==> config.mk <==
export PLATFORM = ihp-sg13g2
export DESIGN_NAME = seq_pc_status
export DESIGN_NICKNAME = d
export VERILOG_FILES = /design/src/rtl/y86_pkg.sv /design/src/rtl/seq_next_pc.sv /design/src/rtl/seq_pc_status.sv
export SDC_FILE = /design/constraint.sdc
export NUM_CORES = 1
export LEC_CHECK = 0
export ABC_AREA = 1
export BUFFER_PORTS_ARGS = -buffer_cell sg13g2_buf_2
export CORE_MARGIN = 20
export CORE_UTILIZATION = 51
export DETAILED_ROUTE_END_ITERATION = 10
export MAX_ROUTING_LAYER = Metal4
export PLACE_DENSITY = 0.83
export SYNTH_ARGS = -nofsm -noshare
export SYNTH_HDL_FRONTEND = slang
export SYNTH_HIERARCHICAL = 1
export SYNTH_SLANG_ARGS = --single-unit
export TNS_END_PERCENT = 30
==> constraint.sdc <==
create_clock -name clk -period 2.1 [get_ports clk]
set_input_delay 0.42 -clock clk [delete_from_list [all_inputs] [get_ports clk]]
set_output_delay 0.42 -clock clk [all_outputs]
set_load 0.1 [all_outputs]
==> src/rtl/y86_pkg.sv <==
// ---------------------------------------------------------------------------
// y86_pkg
// Shared Y86-64 definitions used by fetch, decode, status update and the
// SEQ architectural state register.
//   - 2-bit processor status codes
//   - 4-bit instruction codes
//   - RUN/STOP control state type for the commit register
// ---------------------------------------------------------------------------
package y86_pkg;

    localparam logic [1:0] STAT_AOK = 2'd0;
    localparam logic [1:0] STAT_HLT = 2'd1;
    localparam logic [1:0] STAT_ADR = 2'd2;
    localparam logic [1:0] STAT_INS = 2'd3;

    localparam logic [3:0] ICODE_HALT   = 4'h0;
    localparam logic [3:0] ICODE_NOP    = 4'h1;
    localparam logic [3:0] ICODE_RRMOVQ = 4'h2;
    localparam logic [3:0] ICODE_IRMOVQ = 4'h3;
    localparam logic [3:0] ICODE_RMMOVQ = 4'h4;
    localparam logic [3:0] ICODE_MRMOVQ = 4'h5;
    localparam logic [3:0] ICODE_OPQ    = 4'h6;
    localparam logic [3:0] ICODE_JXX    = 4'h7;
    localparam logic [3:0] ICODE_CALL   = 4'h8;
    localparam logic [3:0] ICODE_RET    = 4'h9;
    localparam logic [3:0] ICODE_PUSHQ  = 4'hA;
    localparam logic [3:0] ICODE_POPQ   = 4'hB;

    typedef enum logic {
        RUN  = 1'b0,
        STOP = 1'b1
    } run_state_t;

    function automatic logic is_running(input logic [1:0] stat);
        return stat == STAT_AOK;
    endfunction

endpackage

==> src/rtl/seq_next_pc.sv <==
// ---------------------------------------------------------------------------
// seq_next_pc
// Combinational next-PC select for the SEQ processor; also usable by the
// PIPE PC-predict logic. Pure mux, no arithmetic.
// Ports:
//   icode   in  4     instruction code
//   cnd     in  1     branch condition from execute
//   valC    in  PC_W  constant word (call/jump target)
//   valM    in  PC_W  word read from memory (return address)
//   valP    in  PC_W  fall-through PC
//   pc_next out PC_W  selected next PC
// ---------------------------------------------------------------------------
module seq_next_pc
    import y86_pkg::*;
#(
    parameter int PC_W = 64
) (
    input  logic [3:0]      icode,
    input  logic            cnd,
    input  logic [PC_W-1:0] valC,
    input  logic [PC_W-1:0] valM,
    input  logic [PC_W-1:0] valP,
    output logic [PC_W-1:0] pc_next
);

    always_comb begin
        pc_next = valP;
        case (icode)
            ICODE_CALL: pc_next = valC;
            ICODE_JXX:  pc_next = cnd ? valC : valP;
            ICODE_RET:  pc_next = valM;
            default:    pc_next = valP;
        endcase
    end

endmodule

==> src/rtl/seq_pc_status.sv <==
// ---------------------------------------------------------------------------
// seq_pc_status
// SEQ architectural state register: commits next PC and final status,
// counts retired instructions and enabled running cycles, and freezes once
// a non-AOK status is committed until reset.
// Ports:
//   clk          in  1      processor clock
//   reset        in  1      synchronous active-high reset
//   en           in  1      commit enable
//   icode        in  4      current instruction code
//   cnd          in  1      branch condition
//   valC/valM/valP in PC_W  next-PC candidates
//   status_in    in  2      final status of current instruction
//   pc           out PC_W   committed PC
//   stat         out 2      committed status
//   halted       out 1      stat != AOK
//   instr_count  out CNT_W  retired instructions
//   cycle_count  out CNT_W  enabled running cycles
//
// state | meaning
// ------+----------------------------------------------------------
// RUN   | stat == AOK; enabled edges commit pc/stat and count
// STOP  | stat != AOK; all registers frozen until reset
//
// The control state is not a separate register: it is decoded from the
// committed stat, so RUN/STOP can never disagree with the visible status.
// ---------------------------------------------------------------------------
module seq_pc_status
    import y86_pkg::*;
#(
    parameter int PC_W  = 64,
    parameter int CNT_W = 32
) (
    input  logic             clk,
    input  logic             reset,
    input  logic             en,
    input  logic [3:0]       icode,
    input  logic             cnd,
    input  logic [PC_W-1:0]  valC,
    input  logic [PC_W-1:0]  valM,
    input  logic [PC_W-1:0]  valP,
    input  logic [1:0]       status_in,
    output logic [PC_W-1:0]  pc,
    output logic [1:0]       stat,
    output logic             halted,
    output logic [CNT_W-1:0] instr_count,
    output logic [CNT_W-1:0] cycle_count
);

    run_state_t       state_cur;
    logic [PC_W-1:0]  pc_target;
    logic [PC_W-1:0]  pc_nxt;
    logic [1:0]       stat_nxt;
    logic [CNT_W-1:0] instr_nxt;
    logic [CNT_W-1:0] cycle_nxt;

    seq_next_pc #(
        .PC_W (PC_W)
    ) u_next_pc (
        .icode   (icode),
        .cnd     (cnd),
        .valC    (valC),
        .valM    (valM),
        .valP    (valP),
        .pc_next (pc_target)
    );

    assign state_cur = is_running(stat) ? RUN : STOP;
    assign halted    = (state_cur == STOP);

    always_comb begin
        pc_nxt    = pc;
        stat_nxt  = stat;
        instr_nxt = instr_count;
        cycle_nxt = cycle_count;
        if (en && state_cur == RUN) begin
            cycle_nxt = cycle_count + CNT_W'(1);
            stat_nxt  = status_in;
            case (status_in)
                STAT_AOK: begin
                    pc_nxt    = pc_target;
                    instr_nxt = instr_count + CNT_W'(1);
                end
                // halt retires but pc stays on the halt instruction
                STAT_HLT: instr_nxt = instr_count + CNT_W'(1);
                // ADR/INS: faulting instruction does not retire
                default: ;
            endcase
        end
    end

    always_ff @(posedge clk) begin
        if (reset) begin
            pc          <= '0;
            stat        <= STAT_AOK;
            instr_count <= '0;
            cycle_count <= '0;
        end else begin
            pc          <= pc_nxt;
            stat        <= stat_nxt;
            instr_count <= instr_nxt;
            cycle_count <= cycle_nxt;
        end
    end

endmodule
; ---- Yosys cells after proc, flatten, opt, wreduce, memory -nomap -nowiden
; Index checks and enable logic that the tools add are counted.
[word_totals]
ff_bits = 130
latchBits = 0
mem_bits_rw = 0
mem_bits_ro = 0
in_bits = 202
output_inout_bits = 131
wordCells = 19
mem_count = 0
[op_classes]
addsub = 2
multipliers = 0
div = 0
order_cmp = 0
eq_ne = 4
n_shift = 0
n_mux = 3
bitwise = 0
reduce_logical = 6
[op_table]
columns = operator, count
row1 = 64-bit one-hot mux with 3 select lines, 1
row2 = "32-bit by 1-bit adder with 32-bit output, second input constant", 2
row3 = 64-bit two-way mux, 1
row4 = "4-bit == test, second input constant", 2
row5 = "4-bit by 3-bit == test with 1-bit output, second input constant", 1
row6 = 2-bit logical NOT, 2
row7 = 2-bit AND reduction, 2
row8 = "2-bit by 1-bit == test with 1-bit output, second input constant", 1
row9 = 2-bit OR reduction, 1
row10 = 1-bit logical AND, 1
row11 = 1-bit two-way mux, 1

; ---- Logic depth before layout (Yosys ltp)
; Gate-level depths: netlist of the first run.
[depth]
depth_word = 3
depth_mapped = 15
mapped_depth_nobuf = 15

; ---- Modules after synthesis
; Netlist of the first run, hierarchy kept.
[modules_own_cells]
columns = module, instances, cells_per_inst, area_each_um2
row1 = seq_pc_status, 1, 644, 10461.8
row2 = seq_next_pc, 1, 296, 2948.4

; ---- Worst setup path before layout of the first run
; Ideal clock, no wire load.
[synth_timing]
kind = register -> register
startpoint = reg cycle_count[1]
endpoint = reg cycle_count[28]
setup_ns = 0.120
arrival_ns = 1.952
slack_ns = 0.029
stages_incl_launch_ff = 12
path_buffers = 0
period_less_slack_ns = 2.071
path_cell_list = dfrbpq_1 -> nand3_1 -> nor2_2 -> nand4_1 -> nor3_2 -> nand4_1 -> nor3_2 -> nand4_1 -> nor3_2 -> nand2_2 -> nand2b_2 -> nor2b_2
[synth_via]
elab_chain_len = 1
[synth_rtl]
columns = item, line
row1 = from (decl), seq_pc_status.sv:47  ; output logic [CNT_W-1:0] cycle_count
row2 = from (signal assigned), seq_pc_status.sv:102  ; cycle_count <= cycle_nxt;
row3 = 32-bit by 1-bit adder with 32-bit output, seq_pc_status.sv:77  ; cycle_nxt = cycle_count + CNT_W'(1);
; No other way between the ends.
; A chain may end at the register's enable or synchronous reset.

; ---- Final worst setup path of the first run
[layout_timing]
startpoint = reg stat[0]
endpoint = reg instr_count[27]
[layout_via]
elab_chain_len = 3
[layout_rtl]
columns = item, line
row1 = from (decl), seq_pc_status.sv:44  ; output logic [1:0] stat,
row2 = from (signal assigned), seq_pc_status.sv:100  ; stat <= stat_nxt;
row3 = 2-bit logical NOT, y86_pkg.sv:35  ; return stat == STAT_AOK;
row4 = 1-bit logical AND, seq_pc_status.sv:76  ; if (en && state_cur == RUN) begin
row5 = 2-bit AND reduction (no source line), --
row6 = to (signal assigned), seq_pc_status.sv:101  ; instr_count <= instr_nxt;
row7 = to (decl), seq_pc_status.sv:46  ; output logic [CNT_W-1:0] instr_count,
; No other way between the ends.

==> results of run 1 <==
[final timing paths]
| path | from | endpoint | slack [ns] | cells past startpoint |
|---|---|---|---|---|
| min reg2reg | cycle_count[31] | cycle_count[31] | 0.28 | 1 |
| max reg2reg | stat[0] | instr_count[27] | 0.17 | 11 |
| min | reset | cycle_count[0] | 0.22 | 2 |
| max | stat[0] | instr_count[27] | 0.17 | 11 |
[registers in the layout, indices dropped and copies added (netlist names)]
name,cells
pc,64
cycle_count,32
instr_count,32
stat,2
[Yosys cell counts (14+ instances only)]
library cell / n
nand2_2: 14
nand2_1: 147
dfrbpq_1: 130
nand3_1: 136
nor3_1: 52
nand4_1: 16
a21oi_1: 79
nor2_1: 70
inv_1: 130
buf_1: 28
o21ai_1: 68
buf_8: 14
[final cells by class]
type	instances	area, sq um
clock inverters	2	10.89
flip-flops and latches	130	6369
tie cells	130	943.5
fillers	1202	7020
inverters	131	714.9
repair buffers	427	3720
clock buffers	49	1504
multi-input cells	622	5400
[kinds of logic (layout without fill, tap and decap cells)]
| family | count (synthesis) | count (layout) |
|---|---|---|
| other | 1 | 130 |
| AO/OA/AOI/OAI | 149 | 149 |
| AND/OR/NAND/NOR | 473 | 473 |
| buffers and inverters | 187 | 609 |
| flip-flops | 130 | 130 |
[worst reg2reg max path, stage delays in order (launching register included)]
cell and delay (ns):
dfrbpq_1 0.19, nor2_2 0.09, nand4_1 0.22, nor3_2 0.18, nand4_1 0.19, nor3_2 0.12
nand4_1 0.23, nor3_2 0.19, inv_1 0.09, nor2_1 0.14, and2_1 0.13, nor3_1 0.03
[routing by layer]
| metal | vias to the layer above | GRT usage | routed length (microns) |
|---|---|---|---|
| Metal4 | 0 | 0.001829 | 1778 |
| Metal3 | 308 | 0.1938 | 16910 |
| Metal2 | 3563 | 0.2870 | 18150 |
| Metal5 | - | - | 0 |
| Metal1 | 4171 | - | - |
[power by group through the flow]
stage,clock network (W),registers [W],logic [W]
final,0.00315,0.00348,0.000721
after global routing,0.00330,0.00348,0.000775
after CTS,0.00317,0.00348,0.000715
after detailed placement,0,0.00350,0.000713
after global placement,0,0.00350,0.000703
after floorplan,0,0.00373,0.000249
[stage by stage]
step,total power [W],util
floorplan,0.003979,-
CTS,0.007364,0.7267
finish,0.007341,0.7267
global route,0.007550,0.7267
detailed placement,0.004214,0.6677
global placement,0.004201,0.6677
[cell usage in the layout, fill, tap and decap left out, types with 34 or more instances in the layout]
master and n:
dfrbpq_1 130, nand2_1 147, buf_8 34, nor2_1 70, o21ai_1 68, tiehi 130, buf_2 333, nor3_1 52
nand3_1 136, a21oi_1 79, buf_1 93, inv_1 132
==> impl_metrics.json, run 1 <==
{
  "rsz0062_at_grt": "no",
  "drt_iter0_drc": 374,
  "h-tree-depth": 5,
  "seq_area_frac_synth": 0.4749,
  "gp_congestion": 0.8565,
  "drive_gt1_frac": 0.2757,
  "ir_worst_vdd_mv": 4.912,
  "port_buffers": 332,
  "cp.arrival_ns": 2.17,
  "path_max_fanout": 4,
  "holdWs_ns": 0.2198,
  "drt_wl_total_microns": 36840,
  "finalCritPeriodShare": 0.9176,
  "final_cell_area_sq_um": 18660,
  "preCtsSetupSlack_ns": 0.04693,
  "clock_sinks": 130,
  "fp.coreArea_sq_um": 25680,
  "ys_seq_elements": 130,
  "maxCapViolations": 0,
  "synthMuxAreaShare": 0,
  "drv_slew": 0,
  "dr.pass1.iters": 4,
  "seq_power_share": 0.473,
  "area_growth_pct": 39.16,
  "cts_root_buf": "buf_8",
  "yosys_warnings": 4,
  "path_cells": "nor2_2 -> nand4_1 -> nor3_2 -> nand4_1 -> nor3_2 -> nand4_1 -> nor3_2 -> inv_1 -> nor2_1 -> and2_1 -> nor3_1",
  "setup_ws_ns": 0.1730,
  "min_path_type": "in -> reg",
  "tapCellCount": 0,
  "drv_fanout": 1,
  "postSynthAreaPerCell_sq_um": 14.27,
  "synth_top_area_frac": 0.4749,
  "cp_slowest_stage_delay_ns": 0.23,
  "p_per_area_nw_per_um2": 393.4,
  "tritoncts": "built",
  "postCtsResizedCells": 0,
  "cts_setup_buffers": 0,
  "layout_min_cycle_time_ns": 1.927,
  "yosys.area_share.simple": 0.3010,
  "die_area_sq_um": 40870,
  "synth-xor-area-share": 0,
  "yosysTopAreaCell": "dfrbpq_1",
  "cp.required_ns": 2.35,
  "rows": 42,
  "start_util": 0.5222,
  "synth.area.top_cells": "dfrbpq_1 47%, nand3_1 9.2%, nand2_1 8.0%",
  "violations": "fanout limit",
  "synthesis.area_sq_um": 13410,
  "max_slew.worst_pin.slew_ns": 0.2710,
  "setup_viol": 0,
  "crit_path_top_delay_cell": "nand4_1",
  "cts_buffer_depth": 3,
  "power.switching_w": 0.001413,
  "yosys_most_used_dff": "dfrbpq_1",
  "grt_max_degree": 17,
  "die_x_microns": 202.2,
  "antenna_found_initial": 0,
  "path_clk_slew_ns": 0.02,
  "comb_power_share": 0.098,
  "drc_errors": 0,
  "wl_per_cell_microns": 24.71,
  "antenna_left": 0,
  "grt_util_all_layers": 0.1638,
  "cts_buffers": 49,
  "vias": 8042,
  "nNetsFinal": 1693,
  "status": "finished with violations",
  "pwr-share-clk": 0.428,
  "placed_cell_area_sq_um": 17150,
  "synth_compound_area_frac": 0.1016,
  "overflow": 0,
  "dp_hpwl_microns": 30160,
  "fmax_mhz": 519.0,
  "p_int_w": 0.005927,
  "avgViaCountPerCell": 5.394,
  "synth_comb_area_leader": "simple AND/OR/NAND/NOR gates",
  "grt_pass1_wl_microns": 55890,
  "antenna_cells": 0,
  "skew_ns": 0.01333,
  "yosys.cell_types.count": 27,
  "crit_family": "simple AND/OR/NAND/NOR gates",
  "cellLeakagePower_nw": 572.5,
  "start_kind": "register",
  "hold_viol": 0,
  "clk_latency_ns": 0.37,
  "end_kind": "register",
  "switching_share": 0.1925,
  "syn_inst": 940,
  "grt_pass1_vias": 8148,
  "io-pin-count": 333,
  "tns_ns": 0,
  "path_buf_inv": 1,
  "fin_cells": 1491,
  "path_class": "reg -> reg",
  "slew_headroom": 0.8919,
  "hold_buffers": 0,
  "placed_cells": 1440,
  "fp.dieH_microns": 202.2
}
Power figures use the tool's default switching activity.
==> run 2, diff against run 1 <==
--- a/config.mk
+++ b/config.mk
@@ -5,13 +5,13 @@
 export SDC_FILE = /design/constraint.sdc
 export NUM_CORES = 1
 export LEC_CHECK = 0
-export ABC_AREA = 1
 export BUFFER_PORTS_ARGS = -buffer_cell sg13g2_buf_2
 export CORE_MARGIN = 20
 export CORE_UTILIZATION = 51
 export DETAILED_ROUTE_END_ITERATION = 10
 export MAX_ROUTING_LAYER = Metal4
-export PLACE_DENSITY = 0.83
+export PLACE_DENSITY = 0.82
+export SETUP_SLACK_MARGIN = 0.15
 export SYNTH_ARGS = -nofsm -noshare
 export SYNTH_HDL_FRONTEND = slang
 export SYNTH_HIERARCHICAL = 1
==> run 2 against run 1 <==
Compared with the run above: the flow still finishes with violations (fanout limit); non-clock buffer count grew 10; final cell count grew 2.3%; sequential share of layout area shrank 1.4 points; hold slack gained 0.064 ns.
==> impl_metrics.json, run 2 <==
{
  "port_buffers": 332,
  "start_util": 0.5242,
  "path_class": "reg -> reg",
  "rows": 43,
  "tapCellCount": 0,
  "grt_util_all_layers": 0.1625,
  "tns_ns": 0,
  "yosys_most_used_dff": "dfrbpq_1",
  "final_cell_mix": "336 x buf_2, 145 x nand2_1, 143 x a21oi_1, 134 x inv_1",
  "die_area_sq_um": 42770,
  "crit_cells": 6,
  "io-pin-count": 333,
  "seq_area_frac_synth": 0.4489,
  "nNetsFinal": 1728,
  "drv_fanout": 1,
  "drive_gt1_frac": 0.2575,
  "skew_ns": 0.008926,
  "synth.area.top_cells": "dfrbpq_1 45%, a21oi_1 9.1%, nand2_1 7.4%",
  "h-tree-depth": 5,
  "drt_wl_total_microns": 38310,
  "grt_pass1_wl_microns": 57270,
  "cts_root_buf": "buf_8",
  "drv_slew": 0,
  "path_buf_inv": 1,
  "cellLeakagePower_nw": 607.2,
  "postSynthAreaPerCell_sq_um": 14.41,
  "area_growth_pct": 37.07,
  "grt_max_degree": 17,
  "cp.required_ns": 2.34,
  "finalCritPeriodShare": 0.7746,
  "r2r_start": "cycle_count[9]",
  "regMostFlops": "pc",
  "rsz0062_at_grt": "no",
  "min_path_type": "in -> reg",
  "setup_viol": 0,
  "tritoncts": "built",
  "syn_inst": 985,
  "cp.arrival_ns": 1.86,
  "drt_iter0_drc": 434,
  "p_per_area_nw_per_um2": 373.1,
  "synth_top_area_frac": 0.4489,
  "yosysTopAreaCell": "dfrbpq_1",
  "maxCapViolations": 0,
  "violations": "fanout limit",
  "grt_pass1_vias": 8345,
  "final_cell_area_sq_um": 19450,
  "path_max_fanout": 8,
  "fmax_mhz": 614.8,
  "fp.coreArea_sq_um": 27070,
  "slew_headroom": 0.8538,
  "max_slew.worst_pin.slew_ns": 0.3665,
  "crit_family": "simple AND/OR/NAND/NOR gates",
  "start_kind": "register",
  "layout_min_cycle_time_ns": 1.627,
  "path_cells": "and4_1 -> nand4_1 -> nand2b_1 -> buf_1 -> o21ai_1 -> a21oi_1",
  "fp.dieH_microns": 206.8,
  "cp-startpoint": "cycle_count[9]",
  "drc_errors": 0,
  "yosys_warnings": 4,
  "hold_buffers": 0,
  "hold_viol": 0,
  "final_common_cell": "buf_2",
  "crit_path_top_delay_cell": "nand4_1",
  "avgViaCountPerCell": 5.495,
  "dp_hpwl_microns": 30940,
  "end_kind": "register",
  "die_x_microns": 206.8,
  "antenna_left": 0,
  "path_clk_slew_ns": 0.02,
  "reg2reg_slack_ns": 0.47,
  "reg2regPathDepth": 6,
  "cts_buffers": 49,
  "multi_input_area_sq_um": 6089,
  "register_area_sq_um": 6369,
  "clk_latency_ns": 0.37,
  "vias": 8385,
  "crit_end": "cycle_count[26]",
  "fillers": 1294,
  "largest_reg_flops": 64,
  "ys_seq_elements": 130,
  "reg_top3": "pc (64), cycle_count (32), instr_count (32)",
  "antenna_found_initial": 0,
  "dr.pass1.iters": 5,
  "cts_buffer_depth": 3,
  "ir_worst_vdd_mv": 5.840,
  "ys_top_cells_by_count": "145 x nand2_1, 143 x a21oi_1, 132 x inv_1",
  "reg2reg_to": "cycle_count[26]",
  "cts_setup_buffers": 0,
  "synthesis.area_sq_um": 14190,
  "clock_sinks": 130,
  "status": "finished with violations",
  "overflow": 0,
  "synth.most_common_cell": "nand2_1",
  "wl_per_cell_microns": 25.11,
  "placed_cell_area_sq_um": 17940,
  "antenna_cells": 0,
  "cp_slowest_stage_delay_ns": 0.35,
  "postCtsResizedCells": 0,
  "gp_congestion": 0.7549,
  "yosys.cell_types.count": 32
}
run 2: changes by cell type in the layout (fill, tap and decap cells not counted), moves of 18 or more:
cell / change
a21oi_1: +64
a22oi_1: +64
nand3_1: -113
nor2_1: -18
nor3_1: -48
xor2_1: +38
run 2: per-stage QoR:
stage / cells / hold WS, ns / setup slack [ns] / power (W) / util
finish: 1526 / 0.2834 / 0.4734 / 0.007257 / 0.7185
global route: 1526 / 0.2569 / 0.3774 / 0.007470 / 0.7185
CTS: 1526 / 0.2562 / 0.4988 / 0.007283 / 0.7185
detailed placement: 1475 / 0.2892 / 0.2593 / 0.004109 / 0.6625
global placement: 1475 / 0.2853 / 0.2877 / 0.004101 / 0.6625
floorplan: 1114 / 0.5396 / 0.5295 / 0.003885 / -
run 2: kinds of logic (layout without fill, tap and decap cells):
group,Yosys count,count (layout),synth area share
and+or+nand+nor,310,310,0.1876
AOI/OAI and AO/OA,285,285,0.1902
buffers and inverters,209,621,0.1216
DFF,130,130,0.4489
xor gates and xnor gates,50,50,0.05115
other,1,130,0.0005115
run 2: tightest hold or removal path, cell delays in order:
cell     delay, ns
buf_2         0.08
a21oi_1       0.07
nor2_1        0.03
run 2: worst min-delay path by stage:
stage | slack [ns] | endpoint | from | cells after the start
after floorplan | 0.54 | stat[0] | status_in[0] | 2
after global placement | 0.29 | pc[31] | pc[31] | 2
after detailed placement | 0.29 | pc[20] | pc[20] | 2
after CTS | 0.26 | stat[1] | status_in[1] | 3
after global routing | 0.26 | stat[1] | status_in[1] | 3
final | 0.28 | stat[1] | status_in[1] | 3
run 2: layer usage:
layer	global-route usage	vias to the layer above	wire, microns
Metal1	-	4346	-
Metal4	0.004722	0	1672
Metal3	0.1699	276	15880
Metal5	-	-	0
Metal2	0.3108	3763	20750
run 2: area by class of cell:
class | instances | share of cell area
clock buffers | 49 | 0.07733
tie cells | 130 | 0.04851
repair buffers | 437 | 0.1956
inverters | 133 | 0.03750
flip-flops and latches | 130 | 0.3274
clock inverters | 2 | 0.0005597
multi-input cells | 645 | 0.3131
run 2: report_power, final:
part	internal (W)	switching, W	total [W]
clock network	0.00226	0.000906	0.00316
registers	0.00342	0.0000210	0.00344
logic	0.000213	0.000441	0.000654
